[config.mk]
export PLATFORM = ihp-sg13g2
export DESIGN_NAME = store_unit
export DESIGN_NICKNAME = d
export VERILOG_FILES = /design/src/rtl/store_unit.sv
export SDC_FILE = /design/constraint.sdc
export NUM_CORES = 1
export LEC_CHECK = 0
export BUFFER_PORTS_ARGS = -buffer_cell sg13g2_buf_2
export CORE_MARGIN = 24
export CORE_UTILIZATION = 51
export CTS_BUF_LIST = sg13g2_buf_8
export CTS_CLUSTER_DIAMETER = 40
export DETAILED_ROUTE_END_ITERATION = 8
export PLACE_DENSITY = 0.86
export SETUP_SLACK_MARGIN = 0.4
export SYNTH_ARGS = -nofsm -noshare
export SYNTH_HDL_FRONTEND = slang
export SYNTH_SLANG_ARGS = --single-unit
[constraint.sdc]
create_clock -name clk -period 1.4 [get_ports clk]
set_input_delay 0.28 -clock clk [delete_from_list [all_inputs] [get_ports clk]]
set_output_delay 0.28 -clock clk [all_outputs]
set_load 0.01 [all_outputs]
[src/rtl/store_unit.sv]
`default_nettype none
// +--------------------------------------------------------------------------+
// | store_unit : store-path sequencer (funct3 decode, strobes, bus beats).   |
// | Option macro STORE_UNIT_MISALIGN_SPLIT_EN enables split misaligned store. |
// | Revision  : 1.0                                                          |
// +--------------------------------------------------------------------------+
module store_unit #(
  parameter int XLEN   = 32,
  parameter int ADDR_W = 32
) (
  input  logic                  clk,
  input  logic                  rst,
  input  logic                  req_valid,
  output logic                  req_ready,
  input  logic [2:0]            req_funct3,
  input  logic [ADDR_W-1:0]     req_addr,
  input  logic [XLEN-1:0]       req_data,
  output logic                  mem_valid,
  input  logic                  mem_ready,
  output logic [ADDR_W-1:0]     mem_addr,
  output logic [XLEN-1:0]       mem_wdata,
  output logic [XLEN/8-1:0]     mem_wstrb,
  output logic                  done,
  output logic                  misalign,
  output logic                  illegal
);

  localparam int c_nb   = XLEN / 8;
  localparam int c_offw = $clog2(c_nb);

  typedef enum logic [2:0] {
    IDLE  = 3'd0,
    BEAT0 = 3'd1,
    BEAT1 = 3'd2,
    RESP  = 3'd3,
    ERR   = 3'd4
  } state_t;

  state_t                r_state;
  state_t                w_next;
  logic [1:0]            r_size;
  logic [ADDR_W-1:0]     r_addr;
  logic [XLEN-1:0]       r_data;
  logic                  r_err_illegal;

  logic                  w_accept;
  logic                  w_illegal;
  logic                  w_reject;
  logic [c_offw-1:0]     w_off;
  logic [2*c_nb-1:0]     w_bmask;
  logic [2*c_nb-1:0]     w_wide_strb;
  logic [XLEN-1:0]       w_data_mask;
  logic [2*XLEN-1:0]     w_wide_data;
  logic [ADDR_W-1:0]     w_beat0_addr;
  logic                  w_cross;

  assign w_accept  = req_valid && (r_state == IDLE);
  assign w_illegal = req_funct3[2] || ((req_funct3[1:0] == 2'b11) && (XLEN == 32));

`ifdef STORE_UNIT_MISALIGN_SPLIT_EN
  assign w_reject = w_illegal;
  assign w_cross  = |w_wide_strb[2*c_nb-1:c_nb];
`else
  logic [2:0] w_align_mask;
  always_comb begin
    w_align_mask = 3'b000;
    case (req_funct3[1:0])
      2'b01:   w_align_mask = 3'b001;
      2'b10:   w_align_mask = 3'b011;
      2'b11:   w_align_mask = 3'b111;
      default: w_align_mask = 3'b000;
    endcase
  end
  assign w_reject = w_illegal || (|(req_addr[2:0] & w_align_mask));
  assign w_cross  = 1'b0;
`endif

  // Lane placement works on a double-width word; the upper half is the second beat.
  always_comb begin
    w_bmask = '0;
    case (r_size)
      2'b00:   w_bmask[0]   = 1'b1;
      2'b01:   w_bmask[1:0] = 2'b11;
      2'b10:   w_bmask[3:0] = 4'hF;
      default: w_bmask[7:0] = 8'hFF;
    endcase
    w_data_mask = '0;
    for (int i = 0; i < c_nb; i++) begin
      w_data_mask[8*i +: 8] = {8{w_bmask[i]}};
    end
  end

  assign w_off        = r_addr[c_offw-1:0];
  assign w_wide_strb  = w_bmask << w_off;
  assign w_wide_data  = {{XLEN{1'b0}}, r_data & w_data_mask} << {w_off, 3'b000};
  assign w_beat0_addr = {r_addr[ADDR_W-1:c_offw], {c_offw{1'b0}}};

  always_comb begin
    w_next    = r_state;
    req_ready = 1'b0;
    mem_valid = 1'b0;
    mem_addr  = '0;
    mem_wdata = '0;
    mem_wstrb = '0;
    done      = 1'b0;
    misalign  = 1'b0;
    illegal   = 1'b0;
    case (r_state)
      IDLE: begin
        req_ready = 1'b1;
        if (req_valid) w_next = w_reject ? ERR : BEAT0;
      end
      BEAT0: begin
        mem_valid = 1'b1;
        mem_addr  = w_beat0_addr;
        mem_wdata = w_wide_data[XLEN-1:0];
        mem_wstrb = w_wide_strb[c_nb-1:0];
        if (mem_ready) w_next = w_cross ? BEAT1 : RESP;
      end
      BEAT1: begin
        mem_valid = 1'b1;
        mem_addr  = w_beat0_addr + ADDR_W'(c_nb);
        mem_wdata = w_wide_data[2*XLEN-1:XLEN];
        mem_wstrb = w_wide_strb[2*c_nb-1:c_nb];
        if (mem_ready) w_next = RESP;
      end
      RESP: begin
        done   = 1'b1;
        w_next = IDLE;
      end
      ERR: begin
        illegal  = r_err_illegal;
        misalign = !r_err_illegal;
        w_next   = IDLE;
      end
      default: w_next = IDLE;
    endcase
    // Outputs read zero for as long as reset is held.
    if (rst) begin
      req_ready = 1'b0;
      mem_valid = 1'b0;
      mem_addr  = '0;
      mem_wdata = '0;
      mem_wstrb = '0;
      done      = 1'b0;
      misalign  = 1'b0;
      illegal   = 1'b0;
    end
  end

  always_ff @(posedge clk) begin
    if (rst) begin
      r_state       <= IDLE;
      r_size        <= 2'b00;
      r_addr        <= '0;
      r_data        <= '0;
      r_err_illegal <= 1'b0;
    end else begin
      r_state <= w_next;
      if (w_accept) begin
        r_size        <= req_funct3[1:0];
        r_addr        <= req_addr;
        r_data        <= req_data;
        r_err_illegal <= w_illegal;
      end
    end
  end

endmodule
`default_nettype wire

==> results.cfg, run 1 <==
[status]
status = finished with violations
violations = max-fanout violations, negative setup slack

[pwr]
vdd_drop_max_mv = 5.91
powerDensity_nw_per_um2 = 392
power.leakage_nw = 301

[sta]
hold_violations = 0
drv_fanout = 1
whs_ns = 0.222
tightest_slew_ns = 0.315
finalCriticalPeriod_ns = 2.00
drv_slew = 0
maxSlewHeadroom_pct = 87.4
rsz0062_at_grt = true
setup_violations = 71
final.setup.worst_slack_ns = -0.598
skew_ns = 0.0107
max_freq_mhz = 500
fin_crit_sh_pct = 143

[global_route]
gr-total-overflow = 0
grt_max_degree = 17
antenna_found_initial = 0
grt_pass1_vias = 7137
grt_usage_pct = 15.0
grt_pass1_wl_mm = 55.5

[placed_design]
dp_hpwl_mm = 20.9
port_buffers = 141
dp.cells = 999
gp_congestion = 0.550

[logic_synthesis]
ys_types = 30
synth-main-ff-cell = dfrbpq_1
synth_area_leaders = dfrbpq_1 (37%), nand2_1 (15%), a21oi_1 (12%)
syn_area_um2 = 9200
avgSynthCellArea_um2 = 12.7
synth-seq-area-share_pct = 37.3
synth_top_cell_by_area = dfrbpq_1
synthDominantCellAreaShare_pct = 37.3
yosys_warnings = 1
synthCells = 727
ys_ff_latch = 70

[worst_setup_path]
slowest_stage = dfrbpq_2
crit_chain = nand4_1 > buf_2 > nor4_2 > buf_4 > and3_1 > nand3_1 > o21ai_1 > buf_2
crit_type = reg2out
cp_common_cell = buf_2
crit_buf_inv = 3
critPathArrivalTime_ns = 1.72
worstPathMaxFanout = 6
required_ns = 1.12
path_delay_family = simple AND/OR/NAND/NOR gates
worstSetupStartpointType = flop
setup.worst_path.end_class = output port
critPathMaxStageDelay_ns = 0.21

[floorplan]
die_h_um = 182
coreArea_um2 = 17200
die_x_um = 182
taps = 0
ioPinCount = 144
fp-row-count = 34
start_util_pct = 53.5
die-area_um2 = 33200

[cts]
htree_num_levels = 4
clk_pin_slew_worst_paths_ns = 0.03
root_buffer = buf_8
cts_tree = done
cts.sinks = 70
clk_path_buf_depth = 2
numCtsBuffers = 17
worstSkewPairLatency_ns = 0.24

[route]
avgViaCountPerCell = 7.62
post-route-drc-count = 0
totalWireLength_mm = 46.9
num_vias = 8418
first_pass_iters = 5
ant_nets = 0
avgRoutedWirePerCell_um = 42.4
initialDrtViolationCount = 1377

[final_layout]
layout-drive-gt1-share_pct = 51.9
n_antenna_cell = 0
final_cell_mix = buf_2 (176), nand2_2 (131), a21oi_2 (115)
final_cell_count_no_fill = 1105
fillers = 355
nets = 1168
final_common_cell = buf_2
area_growth_pct = 71.6

[hold_path]
hold_class = in2reg

[job]
drv_cap = 0
registers in the layout, indices dropped and copies added, names as in the netlist:
name,cells
r_addr,32
r_data,32
r_err_illegal,1
r_size,2
r_state,3
stage by stage:
step | TNS, ns | power, mW | area (um2) | util, % | worst slack, ns
floorplan | -0.0406 | 3.38 | 10300 | - | -0.0290
global placement | -0.144 | 3.60 | 11800 | 68.6 | -0.0253
detailed placement | -1.03 | 3.61 | 11800 | 68.6 | -0.0978
CTS | -9.22 | 5.64 | 14600 | 84.9 | -0.303
global route | -25.37 | 6.29 | 15800 | 91.7 | -0.649
finish | -21.42 | 6.19 | 15800 | 91.7 | -0.598
layer usage:
metal   GRT usage (%)  vias up  share of wire (%)  wire length, um
Metal2           38.6     3826                 40            18900
Metal1              -     3220                  -                -
Metal4           4.62      107                 24            11100
Metal5              0        -                1.1              506
Metal3           19.5     1265                 35            16300
where the power goes:
| group | switching [mW] | total [mW] | internal, mW |
|---|---|---|---|
| sequential | 0.121 | 3.00 | 2.88 |
| combinational | 0.753 | 1.53 | 0.776 |
| clock | 0.746 | 1.65 | 0.908 |
| total | 1.62 | 6.19 | 4.57 |
final timing paths:
check / cells past startpoint / slack, ns / to / start
worst max register to register: 11 / -0.03 / r_data[12] / r_state[1]
worst min-delay path: 3 / 0.22 / r_data[24] / req_data[24]
worst max-delay path: 8 / -0.60 / mem_addr[30] / r_addr[5]
worst min register to register: 2 / 0.34 / r_data[18] / r_data[18]
kinds of logic after synthesis:
family | Yosys count | synth area share [%]
AND/OR/NAND/NOR | 349 | 31.7
AO/OA/AOI/OAI | 202 | 20.7
buffers and inverters | 93 | 8.01
flip-flops | 70 | 37.3
multiplexers | 10 | 1.97
other | 2 | 0.158
XOR/XNOR | 1 | 0.158
what timing repair did:
| item | 4_1_cts | 5_1_grt |
|---|---|---|
| hold endpoints to repair | 0 | 0 |
| pin swaps | 116 | 82 |
| setup buffers | 49 | 30 |
| setup endpoints to repair | 139 | 139 |
| gates resized for setup | 307 | 141 |
| hold buffers | 0 | 0 |
cell usage after synthesis (2+ instances only):
cell	count
mux2_1	10
nor3_1	7
a21o_1	3
and2_1	11
nor4_2	2
inv_1	13
nor4_1	8
nand2_1	193
nand2b_1	21
buf_8	4
nand3b_1	7
a21oi_1	126
nor2_1	22
o21ai_1	40
buf_1	65
nor2b_1	9
and4_1	4
or3_1	2
a22oi_1	32
dfrbpq_1	70
buf_2	11
and3_1	5
nand4_1	16
or2_1	5
nand3_1	36
worst register-to-register path, stage by stage (launching register included):
cell and delay, ns:
dfrbpq_2 0.21, buf_8 0.09, buf_8 0.07, buf_16 0.07, nor2_2 0.08, buf_1 0.09
nand3b_1 0.20, buf_8 0.20, buf_16 0.10, buf_16 0.07, nand2_2 0.04, a21oi_2 0.08
layout make-up:
type	count	area, um2	share of cell area [%]
Multi-Input combinational cell	562	6270	39.7
Timing Repair Buffer	361	5000	31.7
Sequential cell	70	3450	21.8
Tie cell	72	523	3.31
Clock buffer	17	401	2.54
Inverter	13	88.9	0.563
Clock inverter	10	54.4	0.345
Power figures use the tool's default switching activity.
==> run 2, diff against run 1 <==
--- a/config.mk
+++ b/config.mk
@@ -11,6 +11,7 @@
 export CTS_BUF_LIST = sg13g2_buf_8
 export CTS_CLUSTER_DIAMETER = 40
 export DETAILED_ROUTE_END_ITERATION = 8
+export MAX_ROUTING_LAYER = Metal4
 export PLACE_DENSITY = 0.86
 export SETUP_SLACK_MARGIN = 0.4
 export SYNTH_ARGS = -nofsm -noshare
==> run 2 against run 1 <==
Compared with the run above: the flow still finishes with violations (max-fanout violations, negative setup slack); sequential power is essentially flat; total power grew 0.45%; non-clock buffer count grew 3; critical path type unchanged; largest cell class unchanged; largest power group unchanged; highest routed layer is now Metal4.
==> results.cfg, run 2 (same netlist as run 1, synthesis figures left out) <==
[status]
status = finished with violations
violations = max-fanout violations, negative setup slack

[placed_design]
dpl_worst_slack_ns = -0.0978
gp_congestion = 0.684
dp_hpwl_mm = 20.9
port_buffers = 141
place_area_um2 = 11800
dp.cells = 999

[final_layout]
multi_input_area_um2 = 6250
design_area_um2 = 15900
fin_util_pct = 92.1
final-seq-area_um2 = 3450
nets = 1171
area_growth_pct = 72.3
final_cell_count_no_fill = 1108
final_cell_mix = buf_2 (178), nand2_2 (129), a21oi_2 (113)
final_common_cell = buf_2
reg.largest.list = r_addr x32, r_data x32, r_state x3
fillers = 350
layout-drive-gt1-share_pct = 52.0
n_antenna_cell = 0

[cts]
cts.sinks = 70
clk_pin_slew_worst_paths_ns = 0.04
htree_num_levels = 4
root_buffer = buf_8
worstSkewPairLatency_ns = 0.24
cts_tree = done
clk_path_buf_depth = 2
postCtsHoldBufs = 0
numCtsBuffers = 17

[sta]
final.setup.worst_slack_ns = -0.538
tightest_slew_ns = 0.285
drv_fanout = 1
rsz0062_at_grt = true
setup_violations = 102
finalCriticalPeriod_ns = 1.94
whs_ns = 0.217
skew_ns = 0.0124
hold_violations = 0
max_freq_mhz = 516
fin_crit_sh_pct = 138
drv_slew = 0
fin_tns_setup_ns = -21.31
maxSlewHeadroom_pct = 88.6

[worst_setup_path]
ff2ff_path_depth = 11
critPathArrivalTime_ns = 1.66
required_ns = 1.12
r2r_slack_ns = -0.04
worstPathMaxFanout = 6
r2r_start = r_state[1]
crit_type = reg2out
reg2reg_to = r_addr[17]
worstSetupStartpointType = flop
setup.worst_path.end_class = output port

[route]
avgViaCountPerCell = 7.58
post-route-drc-count = 0
totalWireLength_mm = 46.6
initialDrtViolationCount = 1177
num_vias = 8402
avgRoutedWirePerCell_um = 42.1
ant_nets = 0
first_pass_iters = 5

[pwr]
power.leakage_nw = 299
powerDensity_nw_per_um2 = 392
vdd_drop_max_mv = 13.0
power_mw = 6.22

[global_route]
grt_pass1_vias = 7164
grt_max_degree = 17
gr-total-overflow = 0
antenna_found_initial = 0
grt_pass1_wl_mm = 55.6
grt_usage_pct = 20.8

[hold_path]
hold_class = in2reg
hold_depth = 3
min_to = r_data[10]
worst_hold_startpoint = req_data[10]

[floorplan]
fp-row-count = 34
coreArea_um2 = 17200
ioPinCount = 144
die_h_um = 182
taps = 0
die_x_um = 182
start_util_pct = 53.5
die-area_um2 = 33200

[job]
drv_cap = 0
==> run 2: critical path, stage by stage, from the launching register on <==
cell and delay, ns:
dfrbpq_1 0.26, nand3_1 0.23, nor4_2 0.18, buf_4 0.18, buf_8 0.09, nand3_1 0.15, or3_1 0.18, nand3_1 0.06
buf_2 0.10
==> run 2: final cells by class <==
class                   instances  area share (%)
multi-input cells             562            39.4
inverters                      13           0.561
clock buffers                  17            2.53
clock inverters                10           0.343
tie cells                      72            3.29
flip-flops and latches         70            21.8
repair buffers                364            32.1
==> run 2: how the worst max path moves through the flow <==
| stage | from | endpoint | slack, ns | cells past startpoint |
|---|---|---|---|---|
| 2_1_floorplan | r_addr[4] | mem_addr[24] | -0.03 | 8 |
| 3_3_place_gp | rst | mem_addr[30] | -0.03 | 7 |
| 3_5_place_dp | r_addr[4] | mem_addr[24] | -0.1 | 7 |
| 4_1_cts | r_addr[2] | mem_addr[17] | -0.30 | 9 |
| 5_1_grt | r_addr[9] | mem_addr[17] | -0.60 | 8 |
| 6_report | r_addr[10] | mem_addr[17] | -0.54 | 8 |
==> run 2: repair_timing <==
item,CTS,global route
setup buffers,49,33
cloned,0,0
endpoints found under the setup margin,139,139
resized for setup,307,142
pin swaps,116,75
==> run 2: report_power, final <==
group	switching (mW)	internal, mW	total [mW]
combinational	0.758	0.798	1.56
sequential	0.124	2.88	3.01
clock	0.742	0.907	1.65
==> run 2: routing by layer <==
layer   share of wire, %  GRT usage (%)  vias to the layer above  wire length [um]
Metal1                 -              -                     3224                 -
Metal5                 0              -                        -                 0
Metal4                22           4.58                        0             10100
Metal3                37           19.3                     1254             17300
Metal2                41           38.9                     3924             19300
==> run 3, diff against run 2 <==
--- a/config.mk
+++ b/config.mk
@@ -7,12 +7,11 @@
 export LEC_CHECK = 0
 export BUFFER_PORTS_ARGS = -buffer_cell sg13g2_buf_2
 export CORE_MARGIN = 24
-export CORE_UTILIZATION = 51
-export CTS_BUF_LIST = sg13g2_buf_8
+export CORE_UTILIZATION = 50
 export CTS_CLUSTER_DIAMETER = 40
 export DETAILED_ROUTE_END_ITERATION = 8
 export MAX_ROUTING_LAYER = Metal4
-export PLACE_DENSITY = 0.86
+export PLACE_DENSITY = 0.85
 export SETUP_SLACK_MARGIN = 0.4
 export SYNTH_ARGS = -nofsm -noshare
 export SYNTH_HDL_FRONTEND = slang
==> run 3 against run 2 <==
Compared with the run above: the run still ends with max-fanout violations, negative setup slack unresolved; via count is 10% lower; largest power group unchanged; sequential share of layout area rose by 2.0 points; clock skew decreased by 0.0022 ns; design area decreased by 8.7%; hold slack got worse by 0.098 ns; largest cell class unchanged; sequential cell count stayed put; clock power is 4% lower.
==> results.cfg, run 3 (same netlist as run 1, synthesis figures left out) <==
[placed_design]
dpl_worst_slack_ns = -0.0302
gp_congestion = 0.682
port_buffers = 141
dp_hpwl_mm = 21.2

[worst_setup_path]
endpoint = mem_addr[27]
ff2ff_path_depth = 15
required_ns = 1.12
crit_type = reg2out
worstSetupStartpointType = flop
setup.worst_path.end_class = output port
critPathMaxStageDelay_ns = 0.20
cp-startpoint = r_addr[6]
r2r_slack_ns = -0.13
critPathArrivalTime_ns = 1.58
worstPathMaxFanout = 7
r2r_start = r_state[1]
crit_chain = buf_1 > nand3_1 > buf_4 > nor2_2 > and3_2 > buf_1 > nand3_1 > nand3_1 > buf_2
cp_common_cell = nand3_1
slowest_stage = dfrbpq_2
reg2reg_to = r_err_illegal

[sta]
setup_violations = 138
whs_ns = 0.119
rsz0062_at_grt = true
max_freq_mhz = 539
drv_slew = 0
fin_crit_sh_pct = 133
skew_ns = 0.0102
finalCriticalPeriod_ns = 1.86
drv_fanout = 1
final.setup.worst_slack_ns = -0.456
hold_violations = 0
tightest_slew_ns = 0.278
maxSlewHeadroom_pct = 88.9

[route]
initialDrtViolationCount = 1095
ant_nets = 0
num_vias = 7528
avgRoutedWirePerCell_um = 35.3
post-route-drc-count = 0
first_pass_iters = 5
avgViaCountPerCell = 6.93
totalWireLength_mm = 38.4

[cts]
clk_path_buf_depth = 2
cts.sinks = 70
postCtsHoldBufs = 0
numCtsBuffers = 17
root_buffer = buf_4
worstSkewPairLatency_ns = 0.35
clk_pin_slew_worst_paths_ns = 0.04
htree_num_levels = 4
cts_tree = done

[global_route]
grt_pass1_vias = 6533
gr-total-overflow = 0
grt_max_degree = 17
antenna_found_initial = 0
grt_usage_pct = 17.4
grt_pass1_wl_mm = 48.0

[pwr]
intPower_mw = 4.29
powerDensity_nw_per_um2 = 394
switching_share_pct = 24.8
p_comb_share_pct = 19.9
sequentialPowerShare_pct = 52.3
vdd_drop_max_mv = 13.2
p_switching_mw = 1.42
power.leakage_nw = 359
power.share.clock_pct = 27.8

[final_layout]
reg.largest.list = r_addr x32, r_data x32, r_state x3
area_growth_pct = 57.4
layout-drive-gt1-share_pct = 45.7
final_common_cell = buf_2
nets = 1150
final_cell_mix = buf_2 (190), nand2_1 (115), a21oi_2 (108)
n_antenna_cell = 0
fillers = 647
final-seq-area_um2 = 3450
multi_input_area_um2 = 6060

[floorplan]
die_h_um = 184
die_x_um = 184
ioPinCount = 144
coreArea_um2 = 17900
start_util_pct = 51.4
die-area_um2 = 33700
fp-row-count = 35
taps = 0

[hold_path]
hold_class = in2reg

[status]
status = finished with violations
violations = max-fanout violations, negative setup slack

[job]
drv_cap = 0
run 3: changes by cell type in the layout (fill, tap and decap cells not counted), moves of 12 or more:
cell / delta
nand2_2: -51
buf_16: -20
buf_8: -19
nand2_1: +51
buf_2: +12
run 3: final cells by class:
cell class              count  share of cell area [%]
clock buffers              17                    2.71
clock inverters            10                   0.376
inverters                  13                   0.614
multi-input cells         562                    41.9
flip-flops and latches     70                    23.8
tie cells                  72                    3.61
repair buffers            343                    27.0
run 3: what timing repair did:
action | 4_1_cts | 5_1_grt
cloned | 0 | 0
gates resized for setup | 195 | 127
pin swaps | 44 | 113
setup buffers | 38 | 27
endpoints found under the setup margin | 139 | 139
run 3: how the worst min path moves through the flow:
| stage | to | from | depth (start not counted) | slack [ns] |
|---|---|---|---|---|
| floorplan | r_data[10] | r_data[10] | 2 | 0.29 |
| global placement | r_data[12] | r_data[12] | 2 | 0.30 |
| detailed placement | r_data[11] | r_data[11] | 2 | 0.31 |
| CTS | r_data[6] | req_data[6] | 3 | 0.1 |
| global route | r_addr[22] | req_addr[22] | 3 | 0.09 |
| finish | r_addr[22] | req_addr[22] | 3 | 0.12 |
run 3: power by group through the flow:
stage          clock network, mW  registers [mW]  logic (mW)
6_report                    1.58            2.99        1.14
3_3_place_gp                   0            2.98       0.618
2_1_floorplan                  0            2.96       0.426
4_1_cts                     1.50            2.97       0.901
3_5_place_dp                   0            2.98       0.633
5_1_grt                     1.66            2.99        1.19
run 3: critical path, delay by kind of cell, from the launching register on:
kind	cells	cell delay [ns]
buffers and inverters	4	0.48
DFF	1	0.20
and+or+nand+nor	5	0.57
run 3: routing by layer:
layer	routed length, um	share of wire [%]	GRT usage [%]	vias to the layer above
Metal1	-	-	-	3183
Metal2	16800	44	33.4	3481
Metal3	14900	39	17.1	864
Metal4	6710	17	1.77	0
Metal5	0	0	-	-
run 3: stage by stage:
stage	utilization (%)	setup TNS [ns]	total power, mW	std cells	cell area [um2]
after global routing	80.9	-35.98	5.84	1087	14500
after CTS	76.1	-16.22	5.37	1060	13600
after floorplan	-	-0.0406	3.38	797	10300
final	80.9	-27.14	5.71	1087	14500
after global placement	65.5	-0.233	3.59	995	11700
after detailed placement	65.5	-0.194	3.61	995	11700
